<file path="config.mk">
export PLATFORM = ihp-sg13g2
export DESIGN_NAME = mem_stage_flat
export DESIGN_NICKNAME = d
export VERILOG_FILES = /design/src/rtl/cpu_pkg.sv /design/src/rtl/mem_stage_if.sv /design/src/rtl/mem_wb_reg.sv /design/src/rtl/mem_stage.sv /design/src/flat_wrapper.sv
export SDC_FILE = /design/constraint.sdc
export NUM_CORES = 1
export LEC_CHECK = 0
export BUFFER_PORTS_ARGS = -buffer_cell sg13g2_buf_2
export CAP_MARGIN = 20
export CORE_MARGIN = 30
export CORE_UTILIZATION = 52
export CTS_BUF_LIST = sg13g2_buf_16
export DETAILED_ROUTE_END_ITERATION = 10
export PLACE_DENSITY = 0.84
export SLEW_MARGIN = 20
export SYNTH_ARGS = -nofsm -noshare
export SYNTH_HDL_FRONTEND = slang
export SYNTH_HIERARCHICAL = 1
export SYNTH_SLANG_ARGS = --single-unit
</file>
<file path="constraint.sdc">
create_clock -name clk -period 1.4 [get_ports clk]
set_clock_uncertainty 0.05 [all_clocks]
set_input_delay 0.28 -clock clk [delete_from_list [all_inputs] [get_ports clk]]
set_output_delay 0.28 -clock clk [all_outputs]
set_load 0.01 [all_outputs]
</file>
<file path="src/rtl/cpu_pkg.sv">
// Shared pipeline encodings: jump types and the memory-stage FSM states.
// Also defines the hold-register record that keeps a bus request stable while waiting.
package cpu_pkg;

  localparam logic [1:0] JT_NONE = 2'd0;
  localparam logic [1:0] JT_BEQ  = 2'd1;
  localparam logic [1:0] JT_BNE  = 2'd2;
  localparam logic [1:0] JT_J    = 2'd3;

  typedef enum logic {
    ST_IDLE = 1'b0,
    ST_WAIT = 1'b1
  } mem_state_e;

  typedef struct packed {
    logic        we;
    logic [31:0] addr;
    logic [31:0] wdata;
  } dmem_hold_t;

endpackage

</file>
<file path="src/rtl/mem_stage_if.sv">
// Data-memory request/acknowledge bus. The memory stage is the master.
interface mem_stage_if;
  logic        req;
  logic        we;
  logic [31:0] addr;
  logic [31:0] wdata;
  logic        ack;
  logic [31:0] rdata;

  modport master (output req, we, addr, wdata, input ack, rdata);
  modport slave  (input req, we, addr, wdata, output ack, rdata);
endinterface

</file>
<file path="src/rtl/mem_wb_reg.sv">
// MEM/WB pipeline register. A bubble clears the control bits and keeps the data fields;
// the load-data field only updates when a load completes.
module mem_wb_reg (
  input  logic        clk,
  input  logic        rst,
  input  logic        bubble,
  input  logic        wreg_d,
  input  logic        m2reg_d,
  input  logic [4:0]  wn_d,
  input  logic [31:0] alu_d,
  input  logic        mo_load,
  input  logic [31:0] mo_d,
  output logic        wreg,
  output logic        m2reg,
  output logic [4:0]  wn,
  output logic [31:0] alu_result,
  output logic [31:0] mo
);

  always_ff @(posedge clk) begin
    if (rst) begin
      wreg       <= 1'b0;
      m2reg      <= 1'b0;
      wn         <= '0;
      alu_result <= '0;
      mo         <= '0;
    end else if (bubble) begin
      wreg  <= 1'b0;
      m2reg <= 1'b0;
    end else begin
      wreg       <= wreg_d;
      m2reg      <= m2reg_d;
      wn         <= wn_d;
      alu_result <= alu_d;
      if (mo_load) mo <= mo_d;
    end
  end

endmodule

</file>
<file path="src/rtl/mem_stage.sv">
// Memory-access stage: variable-latency load/store with stall and timeout,
// branch/jump resolution, and the MEM/WB boundary register.
module mem_stage
  import cpu_pkg::*;
#(
  parameter int TIMEOUT = 16
) (
  input  logic        clk,
  input  logic        rst,
  input  logic        MEMwreg,
  input  logic        MEMm2reg,
  input  logic        MEMwmem,
  input  logic        MEMisStoreHazards,
  input  logic [4:0]  MEMwn,
  input  logic [31:0] MEMaluResult,
  input  logic [31:0] MEMdi,
  input  logic [1:0]  MEMjumpType,
  input  logic [31:0] MEMjumpPc,
  input  logic        MEMzero,
  mem_stage_if.master dmem,
  output logic        stall,
  output logic        redirect,
  output logic [31:0] redirectPc,
  output logic        WBwreg,
  output logic        WBm2reg,
  output logic [4:0]  WBwn,
  output logic [31:0] WBaluResult,
  output logic [31:0] WBmo,
  output logic        err
);

  localparam int CW = $clog2(TIMEOUT + 1);
  typedef logic [CW-1:0] cnt_t;
  localparam cnt_t CNT_MAX = cnt_t'(TIMEOUT);

  mem_state_e  state;
  cnt_t        cnt;
  dmem_hold_t  hold;

  logic        access;
  logic [31:0] wb_result;
  logic [31:0] wdata_sel;
  logic        timeout_hit;

  logic        bus_req, bus_we;
  logic [31:0] bus_addr, bus_wdata;
  logic        wb_bubble, wb_mo_load, wb_wreg_d;

  assign access      = MEMm2reg | MEMwmem;
  assign wb_result   = WBm2reg ? WBmo : WBaluResult;
  assign wdata_sel   = MEMisStoreHazards ? wb_result : MEMdi;
  assign timeout_hit = (state == ST_WAIT) && !dmem.ack && (cnt == CNT_MAX);

  always_comb begin
    bus_req    = 1'b0;
    bus_we     = 1'b0;
    bus_addr   = '0;
    bus_wdata  = '0;
    stall      = 1'b0;
    wb_bubble  = 1'b0;
    wb_mo_load = 1'b0;
    wb_wreg_d  = MEMwreg;
    case (state)
      ST_IDLE: if (access) begin
        bus_req   = 1'b1;
        bus_we    = MEMwmem;
        bus_addr  = MEMaluResult;
        bus_wdata = wdata_sel;
        if (dmem.ack) begin
          wb_mo_load = MEMm2reg;
        end else begin
          stall     = 1'b1;
          wb_bubble = 1'b1;
        end
      end
      ST_WAIT: begin
        // Drive from the hold registers so the bus stays stable even if the WB
        // forwarding source changes underneath us.
        bus_req   = 1'b1;
        bus_we    = hold.we;
        bus_addr  = hold.addr;
        bus_wdata = hold.wdata;
        if (dmem.ack) begin
          wb_mo_load = MEMm2reg;
        end else if (timeout_hit) begin
          wb_wreg_d = 1'b0;
        end else begin
          stall     = 1'b1;
          wb_bubble = 1'b1;
        end
      end
      default: ;
    endcase
  end

  assign dmem.req   = bus_req;
  assign dmem.we    = bus_we;
  assign dmem.addr  = bus_addr;
  assign dmem.wdata = bus_wdata;

  always_ff @(posedge clk) begin
    if (rst) begin
      state <= ST_IDLE;
      cnt   <= '0;
      err   <= 1'b0;
      hold  <= '0;
    end else begin
      case (state)
        ST_IDLE: if (access) begin
          hold.we    <= MEMwmem;
          hold.addr  <= MEMaluResult;
          hold.wdata <= wdata_sel;
          if (!dmem.ack) begin
            state <= ST_WAIT;
            cnt   <= cnt_t'(1);
          end
        end
        ST_WAIT: begin
          if (dmem.ack || timeout_hit) begin
            state <= ST_IDLE;
            cnt   <= '0;
            if (timeout_hit) err <= 1'b1;
          end else begin
            cnt <= cnt + 1'b1;
          end
        end
        default: state <= ST_IDLE;
      endcase
    end
  end

  always_comb begin
    redirect = 1'b0;
    case (MEMjumpType)
      JT_BEQ:  redirect = MEMzero;
      JT_BNE:  redirect = ~MEMzero;
      JT_J:    redirect = 1'b1;
      default: redirect = 1'b0;
    endcase
  end

  assign redirectPc = MEMjumpPc;

  mem_wb_reg u_mem_wb (
    .clk        (clk),
    .rst        (rst),
    .bubble     (wb_bubble),
    .wreg_d     (wb_wreg_d),
    .m2reg_d    (MEMm2reg),
    .wn_d       (MEMwn),
    .alu_d      (MEMaluResult),
    .mo_load    (wb_mo_load),
    .mo_d       (dmem.rdata),
    .wreg       (WBwreg),
    .m2reg      (WBm2reg),
    .wn         (WBwn),
    .alu_result (WBaluResult),
    .mo         (WBmo)
  );

  // Load-with-write is not a legal encoding from decode.
  a_no_load_store: assert property (@(posedge clk) disable iff (rst) !(MEMm2reg && MEMwmem));

endmodule

</file>
<file path="src/flat_wrapper.sv">
// flat-port wrapper written by rule: the top's interface ports become plain ports
module mem_stage_flat import cpu_pkg::*;
#(
  parameter int TIMEOUT = 16
)
  (clk, rst, MEMwreg, MEMm2reg, MEMwmem, MEMisStoreHazards, MEMwn, MEMaluResult, MEMdi, MEMjumpType, MEMjumpPc, MEMzero, stall, redirect, redirectPc, WBwreg, WBm2reg, WBwn, WBaluResult, WBmo, err, dmem_req, dmem_we, dmem_addr, dmem_wdata, dmem_ack, dmem_rdata);
  mem_stage_if dmem_i ();
  input  logic clk;
  input  logic rst;
  input  logic MEMwreg;
  input  logic MEMm2reg;
  input  logic MEMwmem;
  input  logic MEMisStoreHazards;
  input  logic [4:0] MEMwn;
  input  logic [31:0] MEMaluResult;
  input  logic [31:0] MEMdi;
  input  logic [1:0] MEMjumpType;
  input  logic [31:0] MEMjumpPc;
  input  logic MEMzero;
  output logic stall;
  output logic redirect;
  output logic [31:0] redirectPc;
  output logic WBwreg;
  output logic WBm2reg;
  output logic [4:0] WBwn;
  output logic [31:0] WBaluResult;
  output logic [31:0] WBmo;
  output logic err;
  output wire logic [$bits(dmem_i.req)-1:0] dmem_req;
  output wire logic [$bits(dmem_i.we)-1:0] dmem_we;
  output wire logic [$bits(dmem_i.addr)-1:0] dmem_addr;
  output wire logic [$bits(dmem_i.wdata)-1:0] dmem_wdata;
  input wire logic [$bits(dmem_i.ack)-1:0] dmem_ack;
  input wire logic [$bits(dmem_i.rdata)-1:0] dmem_rdata;
  assign dmem_req = dmem_i.req;
  assign dmem_we = dmem_i.we;
  assign dmem_addr = dmem_i.addr;
  assign dmem_wdata = dmem_i.wdata;
  assign dmem_i.ack = dmem_ack;
  assign dmem_i.rdata = dmem_rdata;
  mem_stage #(.TIMEOUT(TIMEOUT)) u_core (.clk(clk), .rst(rst), .MEMwreg(MEMwreg), .MEMm2reg(MEMm2reg), .MEMwmem(MEMwmem), .MEMisStoreHazards(MEMisStoreHazards), .MEMwn(MEMwn), .MEMaluResult(MEMaluResult), .MEMdi(MEMdi), .MEMjumpType(MEMjumpType), .MEMjumpPc(MEMjumpPc), .MEMzero(MEMzero), .dmem(dmem_i), .stall(stall), .redirect(redirect), .redirectPc(redirectPc), .WBwreg(WBwreg), .WBm2reg(WBm2reg), .WBwn(WBwn), .WBaluResult(WBaluResult), .WBmo(WBmo), .err(err));
endmodule
</file>
After elaboration in Yosys (flattened, before gate mapping)
Index checks and enable logic that the tools add are counted.

Add/sub/neg operators: 1. $mul: 0. Div/mod/pow operators: 0. $lt $le $gt $ge: 0. Equal/unequal tests: 6. Shift-type cells: 0. Mux-type cells: 28. Bitwise logic cells: 4. Reductions and logical operators: 9.

Operators with widths (number): 32-bit 2-to-1 mux (4); 32-bit case mux with 2 select lines (2); 5-bit 2-to-1 mux (3); 1-bit 2-to-1 mux (12); 1-bit case mux with 2 select lines (5); 5-bit case mux with 2 select lines (1); 2-bit AND reduction (3); 5-bit by 1-bit adder with 5-bit output, second input constant (1); 5-bit == test, second input constant (1); 2-bit == test, second input constant (2); 1-bit inverter (3); 1-bit case mux with 3 select lines (1); 3-bit AND reduction (1); 2-bit by 1-bit == test with 1-bit output, second input constant (1); 1-bit logical AND (2); 2-bit by 1-bit != test with 1-bit output, second input constant (1); 2-bit != test, second input constant (1); 2-bit OR reduction (1); 1-bit zero test (1); 1-bit logical OR (1); 1-bit bitwise OR (1).

Bits in registers: 143. Bits in latches: 0. Memory bits (writable): 0. ROM bits: 0. Input bits: 143. Output and inout bits: 172. Logic and storage cells: 59. Memories kept: 0.

Longest topological paths before layout
Gate-level depths: netlist of the first run.

Depth in word-level cells: 8. Mapped depth: 7. Mapped depth without buffers: 5.

Cells and area by module
Netlist of the first run, hierarchy kept.

By module, submodules not included: mem_stage (instances 1, cells each 582, area an instance 8595.9 sq um, seq. area each 3527.2 sq um); mem_wb_reg (instances 1, cells each 306, area an instance 6011.1 sq um, seq. area each 3478.2 sq um).

Worst setup path before layout of the first run
Ideal clock, no wire load.

Kind: flip-flop to flip-flop. Start: register u_core.cnt[0]. End: register u_core.u_mem_wb.alu_result[20]. Setup time: 0.122 ns. Arrival: 1.089 ns. Required time: 1.228 ns. Slack: 0.139 ns. Stages on the path, launching flop included: 8. Buffers on the path: 2. Clock period less this slack: 1.261 ns. Path through: dfrbpq_1 nor4_2 and3_1 nor3_1 buf_8 buf_2 nand2b_1 a21oi_1.

Cells in the longest elaborated chain, start to end: 5.

RTL lines: start, declared (RTL line mem_stage.sv:37) `cnt_t cnt;`; start signal, assigned (RTL line mem_stage.sv:115) `cnt <= cnt_t'(1);`; start signal, assigned (RTL line mem_stage.sv:124) `cnt <= cnt + 1'b1;`; 5-bit == test (RTL line mem_stage.sv:52) `assign timeout_hit = (state == ST_WAIT) && !dmem.ack && (cnt == CNT_MAX);`; 1-bit logical AND (RTL line mem_stage.sv:52); 1-bit 2-to-1 mux (2 in series); 1-bit case mux with 2 select lines; named net stall (RTL line flat_wrapper.sv:20) `output logic stall;`; end signal, assigned (RTL line mem_wb_reg.sv:34) `alu_result <= alu_d;`; end, declared (RTL line mem_wb_reg.sv:16) `output logic [31:0] alu_result,`.

The timed path passes the listed nets, and every way through them passes these cells. A chain may end at the register's enable or synchronous reset.

Worst setup path in the final report of the first run
Start: register u_core.u_mem_wb.m2reg. End: output port dmem_wdata[10].

Cells in the longest elaborated chain, start to end: 4.

RTL lines: start, declared (RTL line mem_wb_reg.sv:14) `output logic m2reg,`; start signal, assigned (RTL line mem_wb_reg.sv:32) `m2reg <= m2reg_d;`; 32-bit 2-to-1 mux (RTL line mem_stage.sv:50) `assign wb_result = WBm2reg ? WBmo : WBaluResult;`; 32-bit 2-to-1 mux (RTL line mem_stage.sv:51) `assign wdata_sel = MEMisStoreHazards ? wb_result : MEMdi;`; 32-bit 2-to-1 mux (RTL line mem_stage.sv:64) `ST_IDLE: if (access) begin`; 32-bit case mux with 2 select lines (RTL line mem_stage.sv:63) `case (state)`; end, declared (RTL line flat_wrapper.sv:32) `output wire logic [$bits(dmem_i.wdata)-1:0] dmem_wdata;`.

Every way passes these cells.

==> qor.txt, run 1 <==
Outcome - finished, violations left
Ys Warns - 5
Hold WC Path Type - input pin to flop
Synth cell count leaders - nand2_1, dfrbpq_1, a21oi_1, mux2_1, inv_1
Register area share after synthesis - 0.480
Core Footprint - 27800 um2
Total global-route track usage - 0.103
GPL Wtd Cong - 0.578
Flop-to-flop setup slack - 10 ps
Clock buffers created by TritonCTS - 49
Synth area leader - dfrbpq_1
CP top delay family - buffers and inverters
CP Class - flop to primary output
CTS Buffer Depth - 3
Hold_sp - MEMwn[2]
Overall Power - 14.5 mW
Design Area, Final - 21700 um2
Post-Synthesis Cells - 888
Leakage - 606 nW
I/O pin cnt - 315
Post-synthesis average cell area - 16.5 um2
Number of fill cells in the layout - 1049
Crit path max fanout - 7
Buffers on Ports - 250
Area delta synth->final - 48.5%
Clock tree from TritonCTS - done
Placed inst area - 18100 um2
Worst stage delay on the critical path - 210 ps
Critical Path End Type - primary output
Worst slack at placement - -6.68 ps
Power per cell area - 666 nW/um2
Hold Path Sink - u_core/u_mem_wb/wn[2]
ANT cells - 0
Min Tclk post-route - 1570 ps
Setup ws final - -169 ps
CTS Sinks - 143
Worst-margin pin slew - 174 ps
Worst skew pair latency - 280 ps
Vias in the first global route - 7863
Fmax - 0.637 GHz
Site Rows - 44
CTS HTree Levels - 5
Initial Utilization - 0.526
WP depth - 7
Worst-path cell chain - buf_16 -> buf_2 -> mux2_1 -> mux2_1 -> a22oi_1 -> inv_1 -> buf_2
Top_reg_cell synth - dfrbpq_1
Share of cells above drive strength 1 - 0.276
Slew headroom - 0.931
Synth cell types - 29
Tapcells inserted - 0
Root Driver - buf_16
Die Y-Extent - 228 um
Critical path data arrival time - 1240 ps
DP HPWL - 31400 um
Period utilisation layout - 1.12
Vias - 7980
Max-fanout violation count - 1
WP data required - 1070 ps
Placed cells - 1311
Final net count - 1563
Setup violations, final - 40
Max_cap viols - 0
Most frequent cell after synthesis - nand2_1
Vias per cell - 5.57
Failing checks - fanout limit, setup timing
Max VDD drop - 8220 uV
R2R depth - 8
Synthesis-stage register bit count - 143
Initial antenna violation count - 0
Utilization after layout - 0.781
Hold Violations, Final - 0
Drt total wl - 41900 um
Die area - 51800 um2
RSZ-0062 raised after global routing - yes
Synth top area share - 0.480
Reg clk slew, reported paths - 20 ps
Fin. max-slew vios - 0
Largest net degree at the start of global routing - 17
Post-Syn Area - 14600 um2
Die width - 228 um
DR DRC count - 0
RR Startpoint - u_core/cnt[1]
Reg2reg end - u_core/u_mem_wb/mo[26]
Worst hold stages - 3
Worst Path Buf+Inv - 4
DR pass1 iterations - 5
Final ANT Viol Nets - 0
Gr ovfl total - 0
Final Non-Filler Cells - 1433
Post-DR wirelength/cell - 29.3 um
Starting DRT DRC Count - 544
Area contributors post-synth - dfrbpq_1, mux2_1, nand2_1
First-pass GRT wire length - 59400 um
Critical Path Start Type - flop
Crit-path slowest cell - dfrbpq_2
[power by group]
part	switching, mW	internal [mW]	total, mW
registers	0.107	5.82	5.93
clock network	1.80	5.09	6.90
logic	0.765	0.864	1.63
[cells by family (layout without fill, tap and decap cells)]
group           Yosys count  count (layout)  share of synthesized area
xor+xnor                  4               4                    0.00397
flops                   143             143                      0.480
other cells               2             143                   0.000994
buf+inv                 172             576                      0.114
mux                      98              98                      0.122
simple gates            296             296                      0.164
compound gates          173             173                      0.116
[tightest hold or removal path, delay by kind of cell]
family | cells | cell delay (ps)
buffers and inverters | 1 | 60
AND/OR/NAND/NOR | 1 | 30
AO/OA/AOI/OAI | 1 | 50
[cells in the final DEF, fill, tap and decap left out, drive strengths merged]
| master | netlist | routed |
|---|---|---|
| and2 | 4 | 4 |
| nor2 | 11 | 11 |
| inv | 72 | 87 |
| nand3 | 1 | 1 |
| xnor2 | 3 | 3 |
| nand2 | 168 | 168 |
| nor4 | 3 | 3 |
| dfrbpq | 143 | 143 |
| o21ai | 2 | 2 |
| or2 | 1 | 1 |
| a22oi | 66 | 66 |
| a21oi | 105 | 105 |
| xor2 | 1 | 1 |
| nor2b | 66 | 66 |
| nand2b | 38 | 38 |
| tiehi | 2 | 143 |
| buf | 100 | 489 |
| nor3 | 3 | 3 |
| mux2 | 98 | 98 |
| and3 | 1 | 1 |
[sequential cells by signal, summed over array words and instances (netlist names)]
name / count
u_core/u_mem_wb/m2reg: 1
u_core/hold: 65
u_core/u_mem_wb/alu_result: 32
u_core/u_mem_wb/mo: 32
u_core/cnt: 5
u_core/err: 1
u_core/u_mem_wb/wn: 5
u_core/u_mem_wb/wreg: 1
u_core/state: 1
[how the worst max path moves through the flow]
stage | start | to | slack, ps
after floorplan | u_core/cnt[0] | u_core/u_mem_wb/alu_result[20] | 140
after global placement | MEMm2reg | dmem_wdata[29] | 20
after global routing | u_core/u_mem_wb/m2reg | dmem_wdata[10] | -260
after detailed placement | MEMwmem | dmem_addr[2] | -7
after CTS | u_core/u_mem_wb/m2reg | dmem_wdata[4] | -190
final | u_core/u_mem_wb/m2reg | dmem_wdata[10] | -170
[layout make-up]
class,instances,area [um2],area share
flip-flops and latches,143,7010,0.323
multi-input cells,571,5930,0.274
repair buffers,440,5000,0.231
clock buffers,49,2220,0.102
tie cells,143,1040,0.0478
inverters,72,396,0.0182
clock inverters,15,81.6,0.00376
[repair_timing]
item / 4_1_cts / 5_1_grt
setup buffers: 35 / 25
pin swaps: 30 / 15
setup endpoints to repair: 65 / 64
hold buffers: 0 / 0
resized for setup: 52 / 34
[routing by layer]
| metal | track usage | up-vias | wire [um] |
|---|---|---|---|
| Metal5 | 0 | - | 16 |
| Metal4 | 0.00263 | 4 | 1910 |
| Metal3 | 0.153 | 306 | 17400 |
| Metal2 | 0.268 | 3717 | 22600 |
| Metal1 | - | 3953 | - |
[stage by stage]
step	hold WS [ps]	TNS, ps
finish	127	-3980
global route	101	-9480
CTS	99.2	-4980
detailed placement	232	-12.2
global placement	226	0
floorplan	226	0
No activity file was read; power rests on OpenSTA's default activity.
==> inputs of run 2 (changes only) <==
--- a/config.mk
+++ b/config.mk
@@ -8,10 +8,10 @@
 export BUFFER_PORTS_ARGS = -buffer_cell sg13g2_buf_2
 export CAP_MARGIN = 20
 export CORE_MARGIN = 30
-export CORE_UTILIZATION = 52
+export CORE_UTILIZATION = 35
 export CTS_BUF_LIST = sg13g2_buf_16
 export DETAILED_ROUTE_END_ITERATION = 10
-export PLACE_DENSITY = 0.84
+export PLACE_DENSITY = 0.6
 export SLEW_MARGIN = 20
 export SYNTH_ARGS = -nofsm -noshare
 export SYNTH_HDL_FRONTEND = slang
==> run 2 against run 1 <==
Against the previous run:
- the flow still finishes with violations (fanout limit, setup timing)
- power down 0.15%
- worst hold slack about the same
- first-iteration DRC count down 31%
- via count down 6.5%
- worst setup slack worse by 15 ps
- core utilization down 25 points
- routed wire length down 2.3%
- clock power about the same
- critical endpoint is now dmem_wdata[1]
- sequential share of layout area about the same
- die area up 35%
==> qor.txt, run 2 (same netlist as run 1, synthesis figures left out) <==
Largest net degree at the start of global routing - 17 (unchanged)
Root Driver - buf_16
Fmax - 0.631 GHz (-0.96%)
First-pass GRT wire length - 58700 um (-1.1%)
WP data required - 1070 ps (about the same)
Starting DRT DRC Count - 373 (-31%)
CP top delay family - buffers and inverters
Leakage - 1370 nW (+130%)
Clock tree from TritonCTS - done
Critical path data arrival time - 1250 ps (about the same)
Max VDD drop - 12300 uV (+50%)
DP HPWL - 32600 um (+3.9%)
Vias per cell - 5.22 (-6.3%)
Core Footprint - 40900 um2 (+47%)
Setup violations, final - 55 (+38%)
Sequential cell area - 7010 um2 (unchanged)
Hold Violations, Final - 0 (unchanged)
Most Frequent Cell on Critical Path - mux2_1
Critical Path End Type - primary output
Top reg by flops - u_core/hold
Slew headroom - 0.923 (-0.00730)
GPL Wtd Cong - 0.576 (-0.26%)
Fin. max-slew vios - 0 (unchanged)
CTS Buffer Depth - 3 (unchanged)
Final ANT Viol Nets - 0 (unchanged)
Outcome - finished, violations left
Hold-fix buffers, CTS - 0 (unchanged)
Largest registers - u_core/hold (65), u_core/u_mem_wb/alu_result (32), u_core/u_mem_wb/mo (32)
DR DRC count - 0 (unchanged)
Crit path max fanout - 8 (+1)
Initial Utilization - 0.357 (-0.168)
Share of cells above drive strength 1 - 0.273 (-0.00222)
Number of fill cells in the layout - 2355 (+120%)
Worst hold slack - 126 ps (-0.454 ps)
Post-DR wirelength/cell - 28.7 um (-2.1%)
Site Rows - 53 (+20%)
Tapcells inserted - 0 (unchanged)
Worst Path Buf+Inv - 4 (unchanged)
ANT cells - 0 (unchanged)
Max_cap viols - 0 (unchanged)
Drt total wl - 41000 um (-2.3%)
Worst skew pair latency - 280 ps (about the same)
Clock buffers created by TritonCTS - 49 (unchanged)
Hold WC Path Type - input pin to flop
Vias in the first global route - 7797 (-0.84%)
Most common cell after layout, fill and taps aside - buf_2
Power per cell area - 666 nW/um2 (about the same)
CTS HTree Levels - 5 (unchanged)
Critical Path Start Type - flop
Most frequent cells in the layout - buf_2, nand2_1, tiehi, dfrbpq_1, buf_1
Worst slack at placement - -21.0 ps (-14.3 ps)
Vias - 7458 (-6.5%)
CP Class - flop to primary output
Area delta synth->final - 48.4% (about the same)
RSZ-0062 raised after global routing - yes
I/O pin cnt - 315 (unchanged)
Max reg flops - 65 (unchanged)
Final net count - 1560 (-0.19%)
Buffers on Ports - 250 (unchanged)
Initial antenna violation count - 0 (unchanged)
Failing checks - fanout limit, setup timing
Worst-path cell chain - buf_8 -> buf_16 -> mux2_1 -> mux2_1 -> a22oi_1 -> inv_1 -> buf_2
Gr ovfl total - 0 (unchanged)
Max-fanout violation count - 1 (unchanged)
CTS Sinks - 143 (unchanged)
Reg clk slew, reported paths - 20 ps (about the same)
Die width - 264 um (+16%)
Setup ws final - -184 ps (-15.2 ps)
Worst-margin pin slew - 192 ps (+18.3 ps)
Total global-route track usage - 0.0756 (-0.0270)
DR pass1 iterations - 4 (-1)
Period utilisation layout - 1.13 (+0.0109)
Overall Power - 14.4 mW (-0.15%)
Crit-path slowest cell - dfrbpq_2
Die area - 69900 um2 (+35%)
Min Tclk post-route - 1580 ps (+15.2 ps)
Area taken by multi-input logic gates - 5940 um2 (about the same)
Worst stage delay on the critical path - 230 ps (+20 ps)
Die Y-Extent - 264 um (+16%)
run 2: final timing paths:
check	startpoint	end	slack [ps]	cells past startpoint
min	MEMm2reg	u_core/u_mem_wb/m2reg	130	2
max	u_core/u_mem_wb/m2reg	dmem_wdata[1]	-180	7
min reg2reg	u_core/hold[18]	u_core/hold[18]	240	2
max reg2reg	u_core/state	u_core/u_mem_wb/mo[12]	0	10
run 2: report_power, final:
part           switching [mW]  internal (mW)  total (mW)
combinational           0.739          0.839        1.58
clock                    1.84           5.10        6.93
sequential              0.102           5.82        5.92
total                    2.68           11.8        14.4
run 2: layer usage:
layer	part of all wire	routed length, um	GRT usage
Metal3	0.46	18800	0.127
Metal2	0.52	21400	0.179
Metal5	0	0	0
Metal4	0.017	682	0.00118
run 2: layout make-up:
cell class,count,share of cell area
Clock buffer,49,0.103
Sequential cell,143,0.324
Multi-Input combinational cell,571,0.274
Clock inverter,15,0.00377
Timing Repair Buffer,437,0.230
Inverter,72,0.0182
Tie cell,143,0.0479
run 2: stage by stage:
| step | setup TNS, ps | cell area (um2) | std cells | utilization |
|---|---|---|---|---|
| after floorplan | 0 | 15600 | 1029 | - |
| after global placement | -20.8 | 18200 | 1305 | 0.445 |
| after detailed placement | -67.0 | 18200 | 1305 | 0.445 |
| after CTS | -6510 | 21200 | 1403 | 0.519 |
| after global routing | -13340 | 21700 | 1430 | 0.530 |
| final | -5360 | 21700 | 1430 | 0.530 |
run 2: what timing repair did:
action                                  in CTS  in global routing
endpoints found under the setup margin      65                 73
gates resized for setup                     61                 42
setup buffers                               35                 34
pin swaps                                   22                 19
==> inputs of run 3 (changes only) <==
--- a/config.mk
+++ b/config.mk
@@ -11,6 +11,7 @@
 export CORE_UTILIZATION = 35
 export CTS_BUF_LIST = sg13g2_buf_16
 export DETAILED_ROUTE_END_ITERATION = 10
+export GPL_TIMING_DRIVEN = 0
 export PLACE_DENSITY = 0.6
 export SLEW_MARGIN = 20
 export SYNTH_ARGS = -nofsm -noshare
==> run 3 against run 2 <==
Against the previous run:
- critical path type unchanged
- sequential power is essentially flat
- core utilization is 3.0 points higher
- via count grew 5.6%
- worst hold slack better by 2.8 ps
- the run still ends with fanout limit, setup timing unresolved
- register-to-register slack better by 20 ps
- final area grew 5.7%
- worst setup slack lost 34 ps
- largest cell class unchanged
- critical path depth is 1 higher
==> qor.txt, run 3 (same netlist as run 1, synthesis figures left out) <==
Outcome - finished, violations left
Failing checks - fanout limit, setup timing
Site Rows - 53 (unchanged)
Fmax - 0.618 GHz (-2.1%)
Worst skew pair latency - 290 ps (about the same)
DP HPWL - 40500 um (+24%)
Hold-fix buffers, CTS - 0 (unchanged)
RR Startpoint - u_core/state
Max VDD drop - 16700 uV (+36%)
Setup ws final - -218 ps (-33.8 ps)
Fin. max-slew vios - 0 (unchanged)
Number of fill cells in the layout - 2250 (-4.5%)
Vias per cell - 5.24 (+0.54%)
Critical Path End Type - primary output
Min Tclk post-route - 1620 ps (+33.8 ps)
Clock tree from TritonCTS - done
Reg clk slew, reported paths - 20 ps (about the same)
RSZ-0062 raised after global routing - yes
Most frequent cells in the layout - buf_2, nand2_1, tiehi, dfrbpq_1, buf_1
Slew headroom - 0.891 (-0.0329)
Vias - 7876 (+5.6%)
Share of cells above drive strength 1 - 0.305 (+0.0315)
Core Footprint - 40900 um2 (unchanged)
Leakage - 1320 nW (-3.3%)
Root Driver - buf_16
Top reg by flops - u_core/hold
Hold WC Path Type - input pin to flop
Flop-to-flop setup slack - 20 ps (+20 ps)
Vias in the first global route - 8088 (+3.7%)
Most common cell after layout, fill and taps aside - buf_2
ANT cells - 0 (unchanged)
Worst hold stages - 3 (+1)
I/O pin cnt - 315 (unchanged)
GPL Wtd Cong - 0.590 (+2.3%)
Reg2reg end - u_core/u_mem_wb/mo[28]
Max_cap viols - 0 (unchanged)
Hold Violations, Final - 0 (unchanged)
Die width - 264 um (unchanged)
Starting DRT DRC Count - 375 (+0.54%)
Die area - 69900 um2 (unchanged)
Period utilisation layout - 1.16 (+0.0241)
Largest net degree at the start of global routing - 17 (unchanged)
Total global-route track usage - 0.0915 (+0.0159)
Post-DR wirelength/cell - 32.9 um (+15%)
Final net count - 1632 (+4.6%)
Hold Path Sink - u_core/hold[48]
Die Y-Extent - 264 um (unchanged)
Hold_sp - MEMaluResult[16]
CTS HTree Levels - 5 (unchanged)
Area delta synth->final - 56.9%
DR pass1 iterations - 4 (unchanged)
Worst slack at placement - -859 ps (-838 ps)
CTS Buffer Depth - 3 (unchanged)
Gr ovfl total - 0 (unchanged)
Max reg flops - 65 (unchanged)
WL Metal2 - 26700 um (+25%)
Power per cell area - 642 nW/um2 (-3.5%)
Critical path data arrival time - 1290 ps (+40 ps)
Setup violations, final - 60 (+9.1%)
Buffers on Ports - 280 (+12%)
WP data required - 1070 ps (about the same)
Initial Utilization - 0.357 (unchanged)
CP Class - flop to primary output
Clock buffers created by TritonCTS - 49 (unchanged)
Routed Metal4 length - 1330 um (+95%)
Crit path max fanout - 8 (unchanged)
Metal3 WL - 21400 um (+13%)
CTS Sinks - 143 (unchanged)
DR DRC count - 0 (unchanged)
Initial antenna violation count - 0 (unchanged)
Worst-margin pin slew - 274 ps (+82.5 ps)
Final ANT Viol Nets - 0 (unchanged)
Critical Path Start Type - flop
R2R depth - 11 (+1)
Max-fanout violation count - 1 (unchanged)
Overall Power - 14.7 mW (+2.0%)
Largest registers - u_core/hold (65), u_core/u_mem_wb/alu_result (32), u_core/u_mem_wb/mo (32)
Tapcells inserted - 0 (unchanged)
Drt total wl - 49400 um (+21%)
First-pass GRT wire length - 68300 um (+16%)
-- run 3: changes by cell type in the layout (fill, tap and decap cells not counted), moves of 3 or more --
cell	before	now
buf_16	65	75
a21oi_2	1	4
a21oi_1	104	101
buf_2	261	290
buf_4	9	22
buf_1	110	120
buf_8	41	51
-- run 3: worst max-delay path by stage --
stage                     startpoint                        endpoint  depth (start not counted)
6_report       u_core/u_mem_wb/m2reg                  dmem_wdata[18]                          8
5_1_grt        u_core/u_mem_wb/m2reg                  dmem_wdata[18]                          8
4_1_cts        u_core/u_mem_wb/m2reg                  dmem_wdata[18]                          8
3_5_place_dp            u_core/state  u_core/u_mem_wb/alu_result[28]                         10
3_3_place_gp                MEMm2reg  u_core/u_mem_wb/alu_result[17]                          7
2_1_floorplan          u_core/cnt[0]  u_core/u_mem_wb/alu_result[20]                          7
-- run 3: metal layers --
layer   global-route usage  vias up  share of wire
Metal5                   0        -              0
Metal4             0.00465        0          0.027
Metal1                   -     4088              -
Metal2               0.229     3656           0.54
Metal3               0.142      132           0.43
-- run 3: layout make-up --
type,count,area (um2),area share
multi-input combinational,571,5960,0.260
buffer,96,1520,0.0664
tie,143,1040,0.0453
sequential,143,7020,0.306
clock inverter,15,81.6,0.00356
clock buffer,49,2220,0.0970
timing repair buffer,413,4680,0.204
inverter,72,396,0.0173
-- run 3: critical path: stages, from the launching register on --
cell,delay (ps)
dfrbpq_2,190
buf_8,90
buf_16,70
buf_16,70
mux2_1,160
mux2_1,140
a22oi_1,110
inv_2,70
buf_8,80
-- run 3: power by group --
part,total [mW],switching [mW],internal (mW)
registers,5.92,0.0964,5.82
clock network,6.94,1.84,5.10
logic,1.86,0.864,0.997
-- run 3: through the flow --
stage / TNS, ps / util / cells / hold slack [ps] / cell area (um2)
after CTS: -9370 / 0.550 / 1487 / 101 / 22500
final: -6070 / 0.561 / 1502 / 129 / 22900
after floorplan: 0 / - / 1029 / 226 / 15600
after detailed placement: -93050 / 0.456 / 1373 / 238 / 18600
after global routing: -12780 / 0.561 / 1502 / 108 / 22900
after global placement: -23790 / 0.445 / 1309 / 231 / 18200
-- run 3: repair_timing --
item	4_1_cts	5_1_grt
cloned	0	0
pin swaps	38	23
resized for setup	135	65
setup endpoints to repair	199	174
setup buffers	52	27
